## config.mk

```make
export PLATFORM = ihp-sg13g2
export DESIGN_NAME = nr_div_seq
export DESIGN_NICKNAME = d
export VERILOG_FILES = /design/src/rtl/nr_div_seq.sv
export SDC_FILE = /design/constraint.sdc
export NUM_CORES = 1
export LEC_CHECK = 0
export ABC_AREA = 1
export ABC_CLOCK_PERIOD_IN_PS = 1870
export BUFFER_PORTS_ARGS = -buffer_cell sg13g2_buf_4
export CORE_ASPECT_RATIO = 2
export CORE_MARGIN = 24
export CORE_UTILIZATION = 58
export DETAILED_ROUTE_END_ITERATION = 16
export MAX_ROUTING_LAYER = Metal4
export PLACE_DENSITY = 0.87
export SETUP_SLACK_MARGIN = 0.3
export SYNTH_ARGS = -nofsm -noshare
export SYNTH_HDL_FRONTEND = slang
export SYNTH_SLANG_ARGS = --single-unit
```

## constraint.sdc

```tcl
create_clock -name clk -period 1.87 [get_ports clk]
set_input_delay 0 -clock clk [delete_from_list [all_inputs] [get_ports clk]]
set_output_delay 0 -clock clk [all_outputs]
set_load 0.05 [all_outputs]
```

## src/rtl/nr_div_seq.sv

```systemverilog
// nr_div_seq: sequential non-restoring divider, one add/subtract step per clock.
// Define DIV_SIGNED_EN for two's-complement operands; default build is unsigned only.
module nr_div_seq #(
    parameter int WIDTH = 8
) (
    input  logic             clk,
    input  logic             rst_n,
    input  logic             start,
    input  logic [WIDTH-1:0] dividend,
    input  logic [WIDTH-1:0] divisor,
    output logic             busy,
    output logic             done,
    output logic [WIDTH-1:0] quotient,
    output logic [WIDTH-1:0] remainder,
    output logic             div_by_zero
);
    localparam int CW = $clog2(WIDTH + 1);

    typedef enum logic [1:0] {IDLE, RUN, FIX} state_t;

    state_t           state, state_nx;
    logic [WIDTH:0]   p, p_shift, p_step, p_fix;
    logic [WIDTH-1:0] q, q_step, d, mag_a, mag_b, q_res, r_res;
    logic [CW-1:0]    count;
`ifdef DIV_SIGNED_EN
    logic             neg_q, neg_r;
`endif

    // State register
    always_ff @(posedge clk or negedge rst_n)
        if (!rst_n) state <= IDLE;
        else        state <= state_nx;

    // Next state, the add/subtract step, the final correction and result shaping
    always_comb begin
        state_nx = state;
        case (state)
            IDLE:    state_nx = (start && divisor != '0) ? RUN : IDLE;
            RUN:     state_nx = (count == CW'(1)) ? FIX : RUN;
            FIX:     state_nx = IDLE;
            default: state_nx = IDLE;
        endcase
        busy    = state != IDLE;
        p_shift = {p[WIDTH-1:0], q[WIDTH-1]};
        p_step  = p[WIDTH] ? p_shift + {1'b0, d} : p_shift - {1'b0, d};
        q_step  = {q[WIDTH-2:0], ~p_step[WIDTH]};
        p_fix   = p[WIDTH] ? p + {1'b0, d} : p;
`ifdef DIV_SIGNED_EN
        mag_a = dividend[WIDTH-1] ? -dividend : dividend;
        mag_b = divisor[WIDTH-1] ? -divisor : divisor;
        q_res = neg_q ? -q : q;
        r_res = neg_r ? -p_fix[WIDTH-1:0] : p_fix[WIDTH-1:0];
`else
        mag_a = dividend;
        mag_b = divisor;
        q_res = q;
        r_res = p_fix[WIDTH-1:0];
`endif
    end

    // Datapath: capture on accepted start, iterate in RUN, publish results in FIX
    always_ff @(posedge clk or negedge rst_n) begin
        if (!rst_n) begin
            p           <= '0;
            q           <= '0;
            d           <= '0;
            count       <= '0;
            done        <= 1'b0;
            quotient    <= '0;
            remainder   <= '0;
            div_by_zero <= 1'b0;
`ifdef DIV_SIGNED_EN
            neg_q       <= 1'b0;
            neg_r       <= 1'b0;
`endif
        end else begin
            done <= 1'b0;
            case (state)
                IDLE: if (start) begin
                    if (divisor == '0) begin
                        quotient    <= '1;
                        remainder   <= dividend;
                        div_by_zero <= 1'b1;
                        done        <= 1'b1;
                    end else begin
                        p           <= '0;
                        q           <= mag_a;
                        d           <= mag_b;
                        count       <= CW'(WIDTH);
                        div_by_zero <= 1'b0;
`ifdef DIV_SIGNED_EN
                        neg_q       <= dividend[WIDTH-1] ^ divisor[WIDTH-1];
                        neg_r       <= dividend[WIDTH-1];
`endif
                    end
                end
                RUN: begin
                    p     <= p_step;
                    q     <= q_step;
                    count <= count - CW'(1);
                end
                FIX: begin
                    p         <= p_fix;
                    quotient  <= q_res;
                    remainder <= r_res;
                    done      <= 1'b1;
                end
                default: ;
            endcase
        end
    end
endmodule
```

## ihp-sg13g2_excerpts/config.mk

```make
# Excerpt of ihp-sg13g2/config.mk
# The design's config.mk overrides what is set with ?=.
export DONT_USE_CELLS += \
sg13g2_lgcp_1 \
sg13g2_sighold \
sg13g2_slgcp_1 \
sg13g2_dfrbp_2
export IO_PLACER_V ?= Metal2
export IO_PLACER_H ?= Metal3
export CORE_MARGIN ?= 17.5
export PLACE_DENSITY ?= 0.65
export MIN_ROUTING_LAYER    ?= Metal2
export MAX_ROUTING_LAYER    ?= Metal5
```

## ihp-sg13g2_excerpts/tech.lef

```lef
# Excerpt of ihp-sg13g2/lef/sg13g2_tech.lef
LAYER Metal1
  TYPE ROUTING ;
  DIRECTION HORIZONTAL ;
  PITCH 0.42 ;
  WIDTH 0.16 ;
END Metal1
LAYER Metal2
  TYPE ROUTING ;
  DIRECTION VERTICAL ;
  PITCH 0.48 ;
  WIDTH 0.20 ;
END Metal2
LAYER Metal3
  TYPE ROUTING ;
  DIRECTION HORIZONTAL ;
  PITCH 0.42 ;
  WIDTH 0.20 ;
END Metal3
LAYER Metal4
  TYPE ROUTING ;
  DIRECTION VERTICAL ;
  PITCH 0.48 ;
  WIDTH 0.20 ;
END Metal4
LAYER Metal5
  TYPE ROUTING ;
  DIRECTION HORIZONTAL ;
  PITCH 0.42 ;
  WIDTH 0.20 ;
END Metal5
# Excerpt of ihp-sg13g2/lef/sg13g2_stdcell.lef
SITE CoreSite
  CLASS CORE ;
  SIZE 0.48 BY 3.78 ;
END CoreSite
```

## ihp-sg13g2_excerpts/setRC.tcl

```tcl
# Excerpt of ihp-sg13g2/setRC.tcl
# kohm/um and pF/um, for estimates until the routed wires are extracted.
set_layer_rc -layer Metal2 -resistance 2.53519E-03 -capacitance 1.69121E-04
set_layer_rc -layer Metal3 -resistance 1.54329E-03 -capacitance 1.82832E-04
set_layer_rc -layer Metal4 -resistance 6.31424E-04 -capacitance 1.66454E-04
set_layer_rc -layer Metal5 -resistance 6.84051E-04 -capacitance 8.57431E-05
set_wire_rc -signal -resistance 2.07259E-03 -capacitance 1.73072E-04
set_wire_rc -clock -resistance 2.48603E-03 -capacitance 1.44812E-04
```

## ihp-sg13g2_excerpts/cells.lib

```liberty
/* An excerpt, not the whole library; the values are those that the flow read. It holds, for a
   selection of cell families, the type with the most total area after synthesis (run 1). It also
   covers part of the worst setup path after synthesis (run 1). Some of that path's arcs have their
   delay table, with only the index points near the path's slews and loads. Everything else is left
   out. */
/* ihp-sg13g2/lib/sg13g2_stdcell_typ_1p20V_25C.lib */
library (sg13g2_stdcell_typ_1p20V_25C) {
  delay_model : table_lookup;
  capacitive_load_unit (1,pf);
  leakage_power_unit : "1pW";
  time_unit : "1ns";
  voltage_unit : "1V";
  input_threshold_pct_fall : 50;
  input_threshold_pct_rise : 50;
  nom_temperature : 25;
  nom_voltage : 1.2;
  output_threshold_pct_fall : 50;
  output_threshold_pct_rise : 50;
  slew_lower_threshold_pct_fall : 20;
  slew_lower_threshold_pct_rise : 20;
  slew_upper_threshold_pct_fall : 80;
  slew_upper_threshold_pct_rise : 80;
  operating_conditions (sg13g2_stdcell_typ_1p20V_25C) {
    process : 1;
    temperature : 25;
    voltage : 1.2;
  }
  lu_table_template (TIMING_DELAY_7x7ds1) {
    variable_1 : input_net_transition;
    variable_2 : total_output_net_capacitance;
  }
  cell (sg13g2_dfrbpq_1) {
    area : 48.9888;
    cell_leakage_power : 510.516;
    pin (Q) {
      direction : "output";
      function : "IQ";
      timing () {
        related_pin : "CLK";
        timing_sense : non_unate;
        timing_type : rising_edge;
        cell_fall (TIMING_DELAY_7x7ds1) {
          index_1 ("0.0186, 0.0966");
          index_2 ("0.001, 0.0234");
          values ( \
            "0.154285, 0.209118", \
            "0.191894, 0.246853" \
          );
        }
      }
    }
    pin (CLK) {
      direction : "input";
      capacitance : 0.00276968;
    }
    pin (D) {
      direction : "input";
      capacitance : 0.00141962;
    }
    pin (RESET_B) {
      direction : "input";
      capacitance : 0.00508666;
    }
    ff (IQ,IQN) {
      clear : "RESET_B'";
      clocked_on : "CLK";
      next_state : "D";
    }
  }
  cell (sg13g2_inv_2) {
    area : 7.2576;
    pin (Y) {
      direction : "output";
      function : "!(A)";
      timing () {
        related_pin : "A";
        timing_sense : negative_unate;
        timing_type : combinational;
        cell_fall (TIMING_DELAY_7x7ds1) {
          index_1 ("0.0186, 0.0966, 0.174");
          index_2 ("0.001, 0.0468");
          values ( \
            "0.0173028, 0.0716669", \
            "0.0342181, 0.117249", \
            "0.0429622, 0.15119" \
          );
        }
      }
    }
    pin (A) {
      direction : "input";
      capacitance : 0.00567488;
    }
  }
  cell (sg13g2_nand2_1) {
    area : 7.2576;
    cell_leakage_power : 81.2456;
    pin (Y) {
      direction : "output";
      function : "!(A*B)";
    }
    pin (A) {
      direction : "input";
      capacitance : 0.00288593;
    }
    pin (B) {
      direction : "input";
      capacitance : 0.00297812;
    }
  }
  cell (sg13g2_nand3_1) {
    area : 9.072;
    pin (Y) {
      direction : "output";
      function : "!(A*B*C)";
      timing () {
        related_pin : "B";
        timing_sense : negative_unate;
        timing_type : combinational;
        cell_fall (TIMING_DELAY_7x7ds1) {
          index_1 ("0.0186, 0.0966");
          index_2 ("0.001, 0.0234, 0.039");
          values ( \
            "0.0533148, 0.188643, 0.281644", \
            "0.0793009, 0.223065, 0.316535" \
          );
        }
      }
    }
    pin (A) {
      direction : "input";
      capacitance : 0.00287977;
    }
    pin (B) {
      direction : "input";
      capacitance : 0.00300949;
    }
    pin (C) {
      direction : "input";
      capacitance : 0.00297917;
    }
  }
  cell (sg13g2_nor2_1) {
    area : 7.2576;
    pin (Y) {
      direction : "output";
      function : "!(A+B)";
      timing () {
        related_pin : "B";
        timing_sense : negative_unate;
        timing_type : combinational;
        cell_fall (TIMING_DELAY_7x7ds1) {
          index_1 ("0.0186, 0.0966, 0.174");
          index_2 ("0.001, 0.0234");
          values ( \
            "0.0219387, 0.0737406", \
            "0.0431965, 0.119781", \
            "0.0545436, 0.154157" \
          );
        }
      }
    }
    pin (A) {
      direction : "input";
      capacitance : 0.00304068;
    }
    pin (B) {
      direction : "input";
      capacitance : 0.00291906;
    }
  }
  cell (sg13g2_nor2b_2) {
    area : 12.7008;
    pin (Y) {
      direction : "output";
      function : "!(A+!B_N)";
      timing () {
        related_pin : "A";
        timing_sense : negative_unate;
        timing_type : combinational;
        cell_rise (TIMING_DELAY_7x7ds1) {
          index_1 ("0.0186, 0.0966");
          index_2 ("0.001, 0.0468");
          values ( \
            "0.0307219, 0.166918", \
            "0.0513053, 0.202243" \
          );
        }
      }
    }
    pin (A) {
      direction : "input";
      capacitance : 0.00567165;
    }
    pin (B_N) {
      direction : "input";
      capacitance : 0.00268047;
    }
  }
  cell (sg13g2_o21ai_1) {
    area : 9.072;
    cell_leakage_power : 126.64;
    pin (Y) {
      direction : "output";
      function : "!((A1+A2)*B1)";
    }
    pin (A1) {
      direction : "input";
      capacitance : 0.00337155;
    }
    pin (A2) {
      direction : "input";
      capacitance : 0.0033406;
    }
    pin (B1) {
      direction : "input";
      capacitance : 0.00320963;
    }
  }
  cell (sg13g2_xnor2_1) {
    area : 14.5152;
    pin (Y) {
      direction : "output";
      function : "!(A^B)";
      timing () {
        related_pin : "B";
        timing_sense : non_unate;
        timing_type : combinational;
        cell_rise (TIMING_DELAY_7x7ds1) {
          index_1 ("0.0186, 0.0966");
          index_2 ("0.001, 0.0234, 0.039");
          values ( \
            "0.04714, 0.18021, 0.270233", \
            "0.0754391, 0.216223, 0.306536" \
          );
        }
      }
    }
    pin (A) {
      direction : "input";
      capacitance : 0.00562179;
    }
    pin (B) {
      direction : "input";
      capacitance : 0.00508831;
    }
  }
}
```

Word-level counts from Yosys, hierarchy flattened --
Index checks and enable logic that the tools add are counted.
Word-level totals: register bits 49, bits of input ports 19, output and inout port bits 19, logic and storage cells 57
Operators by class: $add $sub $neg 4, equality and inequality tests 6, muxes and demuxes 23, bitwise logic cells 2, reductions and logical operators 13
Operators with widths (number):
- $mux W8 | 6
- $pmux W8 S2 | 3
- $mux W9 | 4
- $pmux W9 S3 | 1
- $add A9 B8 Y9 | 2
- $reduce_and A3 Y1 | 4
- $sub A9 B8 Y9 | 1
- $logic_not A8 Y1 | 1
- $mux W4 | 2
- $pmux W4 S2 | 1
- $reduce_bool A8 Y1 | 1
- $ne A2 B2 Y1 const B | 3
- $reduce_bool A2 Y1 | 3
- $eq A4 B1 Y1 const B | 1
- $pmux W2 S2 | 1
- $sub A4 B1 Y4 const B | 1
- $mux W1 | 3
- $reduce_bool A3 Y1 | 1
- $eq A2 B1 Y1 const B | 1
- $eq A2 B2 Y1 const B | 1
- $logic_not A2 Y1 | 1
- $mux W2 | 1
- $not A1 Y1 | 2
- $pmux W1 S2 | 1
- other kinds (2) | 2

Depth between registers and ports, before layout --
Gate-level depths: netlist (run 1).
depth after elaboration 4, gate-level depth with buffers 17, mapped depth without buffers 17

Worst setup path before layout (run 1) --
No wires, ideal clock.
kind reg-to-reg, from register d[0], to register q[0], setup time 119 ps, data arrival time 1240 ps, required time 1751 ps, slack 511 ps, cell stages (with the launch flop) 16, path buffers 0, clock period less this slack 1359 ps, cell sequence dfrbpq_1 > nor2_2 > nand3_1 > nor3_2 > nor2_1 > xnor2_1 > nand2b_1 > inv_2 > nor2b_2 > nand3_1 > nand2_2 > nand2_2 > nand2_2 > nand3_1 > nand2_1 > nand2_1
Between the ends: word-level cells in the longest chain between the ends 4, elaborated cells on any way between the ends 5, those cells by class 2 x add/sub; 2 x mux; 1 x bitwise
RTL lines:
- from (decl) | RTL line 23 | logic [WIDTH-1:0] q, q_step, d, mag_a, mag_b, q_res, r_res;
- from (signal assigned) | RTL line 88 | d <= mag_b;
- $sub A9 B8 Y9 / $add A9 B8 Y9 (equally long branches) | RTL line 45 | p_step = p[WIDTH] ? p_shift + {1'b0, d} : p_shift - {1'b0, d};
- $mux W9 * | RTL line 45
- $not A1 Y1 * | RTL line 46 | q_step = {q[WIDTH-2:0], ~p_step[WIDTH]};
- $pmux W8 S2 * | RTL line 78 | case (state)
- to (signal assigned) | RTL line 87 | q <= mag_a;
- to (signal assigned) | RTL line 99 | q <= q_step;
- to (decl) | RTL line 23
Mark *: on every way between the ends. The rest lies on a longest branch, timed or not. A chain may end at the register's enable or synchronous reset.

Worst setup path in the final report (run 1) --
Same ends and word-level chain as after synthesis.

Use of the excerpt's cells after synthesis (run 1) --
Cells by type:
- dfrbpq_1 | number 49, area of all instances 2400.5 sq um
- nand2_1 | number 61, area of all instances 442.7 sq um
- o21ai_1 | number 37, area of all instances 335.7 sq um
- nand3_1 | number 25, area of all instances 226.8 sq um
- nor2_1 | number 26, area of all instances 188.7 sq um
- xnor2_1 | number 10, area of all instances 145.2 sq um
- inv_2 | number 5, area of all instances 36.3 sq um
- nor2b_2 | number 2, area of all instances 25.4 sq um
- other types (19) | number 162, area of all instances 1411.1 sq um
- all cells | number 377, area of all instances 5212.2 sq um

Slew, load and delay along the worst setup path after synthesis (run 1) --
No wires, ideal clock.
Start of the path: kind reg-to-reg, clock arrival at the launching flip-flop 0.0000 ns
Arc by arc:
- dfrbpq_1 | arc CLK -> Q, transitions rise -> fall, input transition 0.0000 ns, fanout 7, output load 0.0229 pF, cell delay 0.1988 ns, arrival at the output 0.1988 ns
- nor2_2 | arc B -> Y, transitions fall -> rise, input transition 0.0771 ns, fanout 3, output load 0.0117 pF, cell delay 0.0840 ns, arrival at the output 0.2828 ns
- nand3_1 | arc A -> Y, transitions rise -> fall, input transition 0.0746 ns, fanout 3, output load 0.0114 pF, cell delay 0.1293 ns, arrival at the output 0.4121 ns
- nor3_2 | arc C -> Y, transitions fall -> rise, input transition 0.1225 ns, fanout 2, output load 0.0059 pF, cell delay 0.0978 ns, arrival at the output 0.5098 ns
- nor2_1 | arc B -> Y, transitions rise -> fall, input transition 0.0889 ns, fanout 1, output load 0.0051 pF, cell delay 0.0546 ns, arrival at the output 0.5644 ns
- xnor2_1 | arc B -> Y, transitions fall -> rise, input transition 0.0470 ns, fanout 2, output load 0.0080 pF, cell delay 0.0996 ns, arrival at the output 0.6640 ns
- nand2b_1 | arc A_N -> Y, transitions rise -> rise, input transition 0.1013 ns, fanout 1, output load 0.0058 pF, cell delay 0.1008 ns, arrival at the output 0.7649 ns
- inv_2 | arc A -> Y, transitions rise -> fall, input transition 0.0443 ns, fanout 3, output load 0.0112 pF, cell delay 0.0370 ns, arrival at the output 0.8019 ns
- nor2b_2 | arc A -> Y, transitions fall -> rise, input transition 0.0274 ns, fanout 2, output load 0.0061 pF, cell delay 0.0483 ns, arrival at the output 0.8502 ns
- nand3_1 | arc B -> Y, transitions rise -> fall, input transition 0.0445 ns, fanout 2, output load 0.0084 pF, cell delay 0.1074 ns, arrival at the output 0.9576 ns
- nand2_2 | arc A -> Y, transitions fall -> rise, input transition 0.0943 ns, fanout 2, output load 0.0086 pF, cell delay 0.0533 ns, arrival at the output 1.0109 ns
- nand2_2 | arc A -> Y, transitions rise -> fall, input transition 0.0422 ns, fanout 1, output load 0.0055 pF, cell delay 0.0446 ns, arrival at the output 1.0555 ns
- nand2_2 | arc A -> Y, transitions fall -> rise, input transition 0.0334 ns, fanout 1, output load 0.0029 pF, cell delay 0.0269 ns, arrival at the output 1.0824 ns
- nand3_1 | arc A -> Y, transitions rise -> fall, input transition 0.0302 ns, fanout 2, output load 0.0058 pF, cell delay 0.0770 ns, arrival at the output 1.1594 ns
- nand2_1 | arc A -> Y, transitions fall -> rise, input transition 0.0734 ns, fanout 1, output load 0.0029 pF, cell delay 0.0443 ns, arrival at the output 1.2037 ns
- nand2_1 | arc A -> Y, transitions rise -> fall, input transition 0.0337 ns, fanout 1, output load 0.0014 pF, cell delay 0.0364 ns, arrival at the output 1.2401 ns
At the end point: data arrival time 1.2401 ns, required time 1.7507 ns, slack 0.5106 ns

==> out/summary.txt, run 1 <==
outcome: finished clean
I/O pins: 38
NumNets Final: 496
WP buf/inv: 1
Layout area overhead: 24.3%
number of fill cells in the layout: 397
Synthesized Nets: 396
arrival time worst endpoint: 1.77 ns
clock slew seen by the registers of the worst setup and hold paths: 0.05 ns
crit path kind: register to register
Synth area leaders: dfrbpq_1 (46%), nand2_1 (8.5%), o21ai_1 (6.4%)
Die Wd: 115 microns
VDD IR max: 11.8 mV
main combinational cell family by area after synthesis: simple AND/OR/NAND/NOR gates
RePlAce Congestion: 0.590
worst hold path class: primary input to register
slowest CP cell: dfrbpq_2
PD cells: 895 nW/um^2
Max Fanout on Critical Path: 5
Flop pwr share: 40.8%
final non-filler cell total: 482
DRC: 0
Die Span Y: 182 microns
final wirelength: 11400 microns
largest net degree at the start of global routing: 9
vias in the first global route: 2697
# rows: 34
Top FF cell, synth: dfrbpq_1
sequential area share after synthesis: 46.1%
synthesized area: 5210 sq um
full die area: 20900 sq um
kind of cell adding the most delay to the critical path: simple AND/OR/NAND/NOR gates
pin slew with the least headroom to its limit: 0.237 ns
drt pass-1 iters: 4
Seq cells post-synth: 49
CTS tree: done
I/O Buffers: 37
Via Count: 2947
Fin Setup TNS: 0 ns
Max Slew Vio Count: 0
# placed instances: 428
Compound-Gate Fraction of Synth Area: 15.7%
share of cells above drive strength 1: 17.2%
most frequent cell after synthesis: nand2_1
wire per inst: 23.6 microns
slowest stage delay, CP: 0.21 ns
mux cell area share after synthesis: 1.04%
Clock Path Buffers: 2
max-fanout violation count: 0
cell taking the most area after synthesis: dfrbpq_1
Psw: 2.31 mW
Core Footprint: 8570 sq um
# Taps: 0
simple-gate portion of the synthesized area: 24.1%
synth warn: 1
post-synthesis xor/xnor area fraction: 4.73%
Max Fclk: 0.608 GHz
top cell type's share of synthesized area: 46.1%
global-route wire length before repair: 17500 microns
slew margin rel.: 90.6%
P_int: 3.49 mW
fin crit share: 88.0%
Final min period: 1.65 ns
Combinational Power Share: 51.7%
TritonCTS Sinks: 49
cell chain of the critical path: nor2_2, nand3_1, nor3_2, nor2_2, xnor2_1, nand2b_1, inv_2, nor2b_2, nand3_1, nand2_2, nand2_2, nand2_2, nand3_1, nand2_1, nand2_1
Antenna Nets Post-Route: 0
Clk network pwr share: 7.5%
Avg Inst Size Synth: 13.8 sq um
Static Leak: 175 nW
H-tree Lvls: 3
Worst-Skew Late Latency: 0.23 ns
Worst setup SP type: register
DRT iter0 DRCs: 238
Vias/cell: 6.11
RSZ-0062 raised after global routing: true
GRT Overall Usage: 10.5%
Antenna Cells: 0
Detail Placement HPWL: 8390 microns
clock root buffer: buf_4
final clock skew: 0.00834 ns
Final Setup Violations: 0
Cells after Synth: 377
initial antenna violation count: 0
Critical Path Sink Type: register
final hold vios: 0
Unique masters post-synth: 27
initial core utilization: 60.8%
CTS Buf Count: 9
top post-synthesis cells by count: nand2_1 (61), inv_1 (57), dfrbpq_1 (49)
Switching Fraction: 39.9%
grt ovf: 0
number of max-cap violations: 0
WP data required: 2.00 ns
## flip-flops by register name, summed over array words and instances, names as in the netlist
signal	count
count	4
d	8
div_by_zero	1
done	1
p	9
q	8
quotient	8
remainder	8
state	2
## layout make-up
| class | instances | area, sq um | share of cell area, % |
|---|---|---|---|
| Clock inverter | 7 | 38.1 | 0.588 |
| Sequential cell | 49 | 2410 | 37.2 |
| Clock buffer | 9 | 131 | 2.02 |
| Inverter | 63 | 363 | 5.60 |
| Timing Repair Buffer | 98 | 1130 | 17.5 |
| Multi-Input combinational cell | 256 | 2410 | 37.1 |
## placed cells by master (no fill, tap or decap), drive strengths merged, types with 4 or more instances in the layout
cell type    Yosys  layout
buf              9      92
inv             63      70
nand2           70      70
dfrbpq          49      49
o21ai           37      37
a21oi           33      33
nor2            29      29
nand3           25      25
dlygate4sd3      0      15
a22oi           14      14
xnor2           10      10
nand2b           9       9
xor2             7       7
and2             4       4
nor3             4       4
nor2b            4       4
## kinds of logic (layout without fill, tap and decap cells)
kind of cell	Yosys count	after routing
and+or+nand+nor	150	150
AOI/OAI and AO/OA	86	86
buffers and inverters	72	177
DFF	49	49
xor gates and xnor gates	17	17
muxes	3	3
## power by group through the flow
stage / clock network (mW) / logic (mW) / registers [mW]
finish: 0.433 / 3.00 / 2.37
global route: 0.479 / 3.26 / 2.41
CTS: 0.440 / 2.69 / 2.37
detailed placement: 0 / 2.66 / 2.39
global placement: 0 / 2.57 / 2.38
floorplan: 0 / 1.77 / 2.55
## metrics by stage
stage | worst slack, ns | utilization (%) | hold slack [ns] | power [mW] | instance area, sq um
after floorplan | 0.511 | - | 0.0970 | 4.32 | 5210
after global placement | 0.300 | 68.1 | 0.170 | 4.95 | 5840
after detailed placement | 0.271 | 68.1 | 0.173 | 5.04 | 5840
after CTS | 0.303 | 72.7 | 0.00699 | 5.50 | 6240
after global routing | 0.123 | 75.6 | 0.00495 | 6.16 | 6480
final | 0.224 | 75.6 | 0.0217 | 5.80 | 6480
## final timing paths
check / start / end / slack [ns] / cells past startpoint
max: d[0]$_DFFE_PN0P_ / q[0]$_DFFE_PN0P_ / 0.22 / 15
max reg2reg: d[0]$_DFFE_PN0P_ / q[0]$_DFFE_PN0P_ / 0.22 / 15
min in group asynchronous: rst_n / q[1]$_DFFE_PN0P_ / 0.31 / 2
min: dividend[6] / remainder[6]$_DFFE_PN0P_ / 0.02 / 3
max in group asynchronous: rst_n / d[0]$_DFFE_PN0P_ / 0.91 / 5
min reg2reg: div_by_zero$_DFFE_PN0P_ / div_by_zero$_DFFE_PN0P_ / 0.30 / 2
## per-layer routing
| metal | share of wire, % | routed length, microns | GRT usage [%] | up-vias |
|---|---|---|---|---|
| Metal2 | 58 | 6590 | 22.0 | 1307 |
| Metal1 | - | - | - | 1464 |
| Metal4 | 10 | 1140 | 0.684 | 0 |
| Metal5 | 0 | 0 | - | - |
| Metal3 | 32 | 3660 | 9.18 | 176 |
## tightest hold or removal path, delay by kind of cell
kind            cells  cell delay [ns]
compound gates      2             0.16
buf+inv             1             0.06
## timing repair
item                       CTS  global route
pin swaps                    0            11
setup endpoints to repair    2             5
gates resized for setup      2            12
hold endpoints to repair    14             1
setup buffers                0            23
hold buffers                14             1
Power figures use the tool's default switching activity.
==> run 2, diff against run 1 <==
--- a/config.mk
+++ b/config.mk
@@ -6,7 +6,7 @@
 export NUM_CORES = 1
 export LEC_CHECK = 0
 export ABC_AREA = 1
-export ABC_CLOCK_PERIOD_IN_PS = 1870
+export ABC_CLOCK_PERIOD_IN_PS = 1800
 export BUFFER_PORTS_ARGS = -buffer_cell sg13g2_buf_4
 export CORE_ASPECT_RATIO = 2
 export CORE_MARGIN = 24
==> constraint.sdc (replaced) <==
create_clock -name clk -period 1.8 [get_ports clk]
set_input_delay 0 -clock clk [delete_from_list [all_inputs] [get_ports clk]]
set_output_delay 0 -clock clk [all_outputs]
set_load 0.05 [all_outputs]
==> run 2 against run 1 <==
Against the previous run:
- design area down 2.7%
- register-to-register slack better by 0.02 ns
- largest cell class unchanged
- die area unchanged
- critical path type unchanged
- non-clock buffer count shrank 18
- critical path depth is 2 higher
==> out/summary.txt, run 2 (synthesized netlist as in run 1, its figures left out) <==
final clock skew: 0.00520 ns (was 0.00834 ns)
RePlAce Congestion: 0.590 (about the same)
Critical Path Sink Type: register (unchanged)
initial antenna violation count: 0 (unchanged)
Final min period: 1.56 ns (was 1.65 ns)
largest net degree at the start of global routing: 9 (unchanged)
fin crit share: 86.5% (was 88.0%)
GRT Overall Usage: 10.2% (was 10.5%)
total power: 5.81 mW (was 5.80 mW)
Fin Setup TNS: 0 ns (unchanged)
H-tree Lvls: 3 (unchanged)
wire per inst: 23.5 microns (was 23.6 microns)
outcome: finished clean (unchanged)
Worst-Skew Late Latency: 0.23 ns (about the same)
max reg flops: 9 (unchanged)
final hold vios: 0 (unchanged)
global-route wire length before repair: 17000 microns (was 17500 microns)
Max Slew Vio Count: 0 (unchanged)
PD cells: 922 nW/um^2 (was 895 nW/um^2)
hold slack: 0.0178 ns (was 0.0217 ns)
DRC: 0 (unchanged)
crit path kind: register to register (unchanged)
pre-CTS WS: 0.203 ns (was 0.271 ns)
vias in the first global route: 2652 (was 2697)
number of max-cap violations: 0 (unchanged)
DRT iter0 DRCs: 207 (was 238)
RSZ-0062 raised after global routing: true (unchanged)
Vias/cell: 6.07 (was 6.11)
Final Setup Violations: 0 (unchanged)
Layout area overhead: 21.0% (was 24.3%)
Antenna Cells: 0 (unchanged)
drt pass-1 iters: 4 (unchanged)
NumNets Final: 478 (was 496)
Detail Placement HPWL: 8450 microns (was 8390 microns)
pin slew with the least headroom to its limit: 0.230 ns (was 0.237 ns)
Max Fanout on Critical Path: 4 (was 5)
most frequent cells in the layout: inv_1 (63), nand2_1 (57), buf_4 (46) (unchanged)
clock slew seen by the registers of the worst setup and hold paths: 0.05 ns (about the same)
Core Footprint: 8570 sq um (unchanged)
TritonCTS Sinks: 49 (unchanged)
Die Wd: 115 microns (unchanged)
post-route setup slack: 0.243 ns (was 0.224 ns)
initial core utilization: 60.8% (unchanged)
I/O Buffers: 37 (unchanged)
CTS tree: done (unchanged)
I/O pins: 38 (unchanged)
Die Span Y: 182 microns (unchanged)
grt ovf: 0 (unchanged)
# Taps: 0 (unchanged)
Static Leak: 183 nW (was 175 nW)
CTS Buf Count: 9 (unchanged)
Worst setup SP type: register (unchanged)
slew margin rel.: 90.8% (was 90.6%)
VDD IR max: 11.0 mV (was 11.8 mV)
share of cells above drive strength 1: 18.5% (was 17.2%)
WP data required: 1.90 ns (was 2.00 ns)
arrival time worst endpoint: 1.66 ns (was 1.77 ns)
clock root buffer: buf_4 (unchanged)
Max Fclk: 0.642 GHz (was 0.608 GHz)
final wirelength: 10900 microns (was 11400 microns)
# rows: 34 (unchanged)
full die area: 20900 sq um (unchanged)
max-fanout violation count: 0 (unchanged)
worst hold path class: primary input to register (unchanged)
Via Count: 2818 (was 2947)
Clock Path Buffers: 2 (unchanged)
register with the most flip-flops: p (unchanged)
Antenna Nets Post-Route: 0 (unchanged)
leading cell type in the layout, fill and taps excluded: inv_1 (unchanged)
## run 2: final timing paths
path	start	to	depth (start not counted)	slack [ns]
max	d[0]$_DFFE_PN0P_	p[7]$_DFFE_PN0P_	17	0.24
min	dividend[2]	remainder[2]$_DFFE_PN0P_	3	0.02
max reg2reg	d[0]$_DFFE_PN0P_	p[7]$_DFFE_PN0P_	17	0.24
min reg2reg	quotient[5]$_DFFE_PN0P_	quotient[5]$_DFFE_PN0P_	2	0.30
max in group asynchronous	rst_n	d[2]$_DFFE_PN0P_	5	0.88
min in group asynchronous	rst_n	remainder[2]$_DFFE_PN0P_	2	0.34
## run 2: report_power, final
part | switching, mW | internal, mW | total (mW)
Clock | 0.236 | 0.196 | 0.432
Combinational | 1.76 | 1.14 | 2.90
Sequential | 0.289 | 2.19 | 2.48
## run 2: critical path, stage by stage, from the launching register on
cell	delay, ns
dfrbpq_2	0.21
nor2_2	0.09
buf_1	0.10
nor2b_2	0.05
nand2_2	0.04
nand3_1	0.11
a21oi_2	0.10
nand2_1	0.10
nand3_1	0.07
nand2_2	0.06
inv_1	0.05
nand2_1	0.06
nand3b_1	0.06
nand2_1	0.08
nand2_1	0.05
nand2b_1	0.07
nand3_1	0.05
nand3_1	0.07
## run 2: final cells by class
class | count | area (sq um)
Multi-Input combinational cell | 256 | 2400
Fill cell | 399 | 2270
Clock buffer | 9 | 131
Inverter | 63 | 359
Timing Repair Buffer | 80 | 967
Clock inverter | 7 | 38.1
Sequential cell | 49 | 2410
## run 2: metrics by stage
stage | utilization, % | cell area [sq um] | std cells
after CTS | 72.8 | 6240 | 460
after global routing | 73.6 | 6310 | 464
after floorplan | - | 5210 | 377
after detailed placement | 68.0 | 5830 | 427
after global placement | 68.0 | 5830 | 427
final | 73.6 | 6310 | 464
## run 2: per-layer routing
| metal | vias up | track usage (%) | wire length [microns] |
|---|---|---|---|
| Metal1 | 1432 | - | - |
| Metal2 | 1231 | 21.0 | 6210 |
| Metal3 | 155 | 8.68 | 3490 |
| Metal4 | 0 | 1.28 | 1210 |
| Metal5 | - | - | 0 |
## run 2: what timing repair did
action                     4_1_cts  5_1_grt
hold buffers                    12        0
setup buffers                    5        4
hold endpoints to repair        16        0
gates resized for setup          3       12
setup endpoints to repair        6       17
pin swaps                        4        5
==> run 3, diff against run 2 <==
--- a/config.mk
+++ b/config.mk
@@ -8,7 +8,7 @@
 export ABC_AREA = 1
 export ABC_CLOCK_PERIOD_IN_PS = 1800
 export BUFFER_PORTS_ARGS = -buffer_cell sg13g2_buf_4
-export CORE_ASPECT_RATIO = 2
+export CORE_ASPECT_RATIO = 1.4
 export CORE_MARGIN = 24
 export CORE_UTILIZATION = 58
 export DETAILED_ROUTE_END_ITERATION = 16
==> run 3 against run 2 <==
Against the previous run:
- clock skew increased by 0.0021 ns
- worst hold slack better by 0.0043 ns
- die area shrank 2.0%
- power increased by 0.52%
- core utilization shrank 0.24 points
- first-iteration DRC count rose by 15%
- critical endpoint unchanged
- maximum frequency shrank 0.75%
==> out/summary.txt, run 3 (synthesized netlist as in run 1, its figures left out) <==
outcome: finished clean (unchanged)
# Taps: 0 (unchanged)
largest net degree at the start of global routing: 9 (unchanged)
Layout area overhead: 22.8% (was 21.0%)
grt ovf: 0 (unchanged)
register with the most flip-flops: p (unchanged)
pin slew with the least headroom to its limit: 0.290 ns (was 0.230 ns)
TritonCTS Sinks: 49 (unchanged)
final hold vios: 0 (unchanged)
share of cells above drive strength 1: 17.0% (was 18.5%)
Vias/cell: 5.93 (was 6.07)
Detail Placement HPWL: 7870 microns (was 8450 microns)
max-fanout violation count: 0 (unchanged)
clock root buffer: buf_4 (unchanged)
full die area: 20500 sq um (was 20900 sq um)
VDD IR max: 9.10 mV (was 11.0 mV)
Die Span Y: 160 microns (was 182 microns)
initial core utilization: 59.7% (was 60.8%)
Max Fanout on Critical Path: 5 (was 4)
leading cell type in the layout, fill and taps excluded: inv_1 (unchanged)
I/O Buffers: 37 (unchanged)
drt pass-1 iters: 4 (unchanged)
Max Fclk: 0.637 GHz (was 0.642 GHz)
final clock skew: 0.00729 ns (was 0.00520 ns)
PD cells: 913 nW/um^2 (was 922 nW/um^2)
GRT Overall Usage: 9.57% (was 10.2%)
global-route wire length before repair: 16300 microns (was 17000 microns)
DRC: 0 (unchanged)
crit path kind: register to register (unchanged)
Max Slew Vio Count: 0 (unchanged)
Antenna Cells: 0 (unchanged)
Critical Path Sink Type: register (unchanged)
slew margin rel.: 88.5% (was 90.8%)
vias in the first global route: 2686 (was 2652)
RSZ-0062 raised after global routing: true (unchanged)
worst hold path class: primary input to register (unchanged)
NumNets Final: 491 (was 478)
Worst-Skew Late Latency: 0.22 ns (was 0.23 ns)
wire length on Metal2: 5830 microns (was 6210 microns)
Worst setup SP type: register (unchanged)
final wirelength: 10400 microns (was 10900 microns)
DP Area: 5830 sq um (about the same)
Clock Path Buffers: 2 (unchanged)
H-tree Lvls: 3 (unchanged)
Antenna Nets Post-Route: 0 (unchanged)
Static Leak: 191 nW (was 183 nW)
most frequent cells in the layout: inv_1 (63), nand2_1 (60), buf_4 (47) (was inv_1 (63), nand2_1 (57), buf_4 (46))
initial antenna violation count: 0 (unchanged)
Final min period: 1.57 ns (was 1.56 ns)
I/O pins: 38 (unchanged)
Via Count: 2830 (was 2818)
WP data required: 1.90 ns (about the same)
pre-CTS WS: 0.209 ns (was 0.203 ns)
arrival time worst endpoint: 1.67 ns (was 1.66 ns)
fin util: 73.3% (was 73.6%)
Final Setup Violations: 0 (unchanged)
# rows: 29 (was 34)
DRT iter0 DRCs: 239 (was 207)
clock slew seen by the registers of the worst setup and hold paths: 0.05 ns (about the same)
top sig layer: Metal4 (unchanged)
Fin Setup TNS: 0 ns (unchanged)
routed length on Metal4: 700 microns (was 1210 microns)
Core Footprint: 8730 sq um (was 8570 sq um)
fin crit share: 87.2% (was 86.5%)
max reg flops: 9 (unchanged)
RePlAce Congestion: 0.606 (was 0.590)
number of max-cap violations: 0 (unchanged)
CTS tree: done (unchanged)
wire per inst: 21.8 microns (was 23.5 microns)
design area: 6400 sq um (was 6310 sq um)
CTS Buf Count: 9 (unchanged)
Die Wd: 128 microns (was 115 microns)
hold slack: 0.0220 ns (was 0.0178 ns)
post-route setup slack: 0.231 ns (was 0.243 ns)
Metal3 wire len: 3840 microns (was 3490 microns)
run 3: what timing repair did:
action                                  CTS  global route
hold buffers                             13             0
pin swaps                                 3            12
endpoints found under the setup margin    3            18
gates resized for setup                   2             9
endpoints found under the hold margin    16             0
setup buffers                             3            18
run 3: where the power goes:
part	total, mW	internal [mW]	switching, mW
clock network	0.441	0.196	0.244
registers	2.45	2.19	0.257
logic	2.96	1.19	1.77
run 3: final timing paths:
path                                         start                       end  slack, ns  cells after the start
setup / recovery                  d[1]$_DFFE_PN0P_          p[7]$_DFFE_PN0P_       0.23                     16
hold / removal                         dividend[5]  remainder[5]$_DFFE_PN0P_       0.02                      3
setup reg to reg                  d[1]$_DFFE_PN0P_          p[7]$_DFFE_PN0P_       0.23                     16
hold reg to reg            quotient[5]$_DFFE_PN0P_   quotient[5]$_DFFE_PN0P_       0.30                      2
max in group asynchronous                    rst_n          p[6]$_DFFE_PN0P_       0.92                      4
min in group asynchronous                    rst_n          q[3]$_DFFE_PN0P_       0.35                      2
run 3: through the flow:
| stage | total power [mW] | cells |
|---|---|---|
| 2_1_floorplan | 4.49 | 377 |
| 3_3_place_gp | 5.05 | 427 |
| 3_5_place_dp | 5.16 | 427 |
| 4_1_cts | 5.66 | 459 |
| 5_1_grt | 6.24 | 477 |
| 6_report | 5.84 | 477 |
run 3: routing by layer:
| metal | global-route usage [%] | vias up |
|---|---|---|
| Metal2 | 19.6 | 1270 |
| Metal4 | 0.178 | 0 |
| Metal3 | 9.07 | 103 |
| Metal1 | - | 1457 |
| Metal5 | - | - |
run 3: worst max-delay path: stages (launching register included):
cell and delay [ns]:
dfrbpq_2 0.21, nor2_2 0.10, nand3_1 0.09, buf_4 0.10
nor3_2 0.09, nor2_2 0.05, xnor2_1 0.12, nand2b_1 0.11
inv_2 0.04, buf_1 0.08, buf_1 0.08, nor2_1 0.06
nand2_1 0.08, nand2_1 0.05, nand2b_1 0.06, nand3_1 0.04
nand3_1 0.07
run 3: final cells by class:
cell class,instances,area [sq um]
multi-input cells,256,2400
inverters,63,359
repair buffers,93,1070
fillers,401,2330
clock buffers,9,131
flip-flops and latches,49,2410
clock inverters,7,38.1
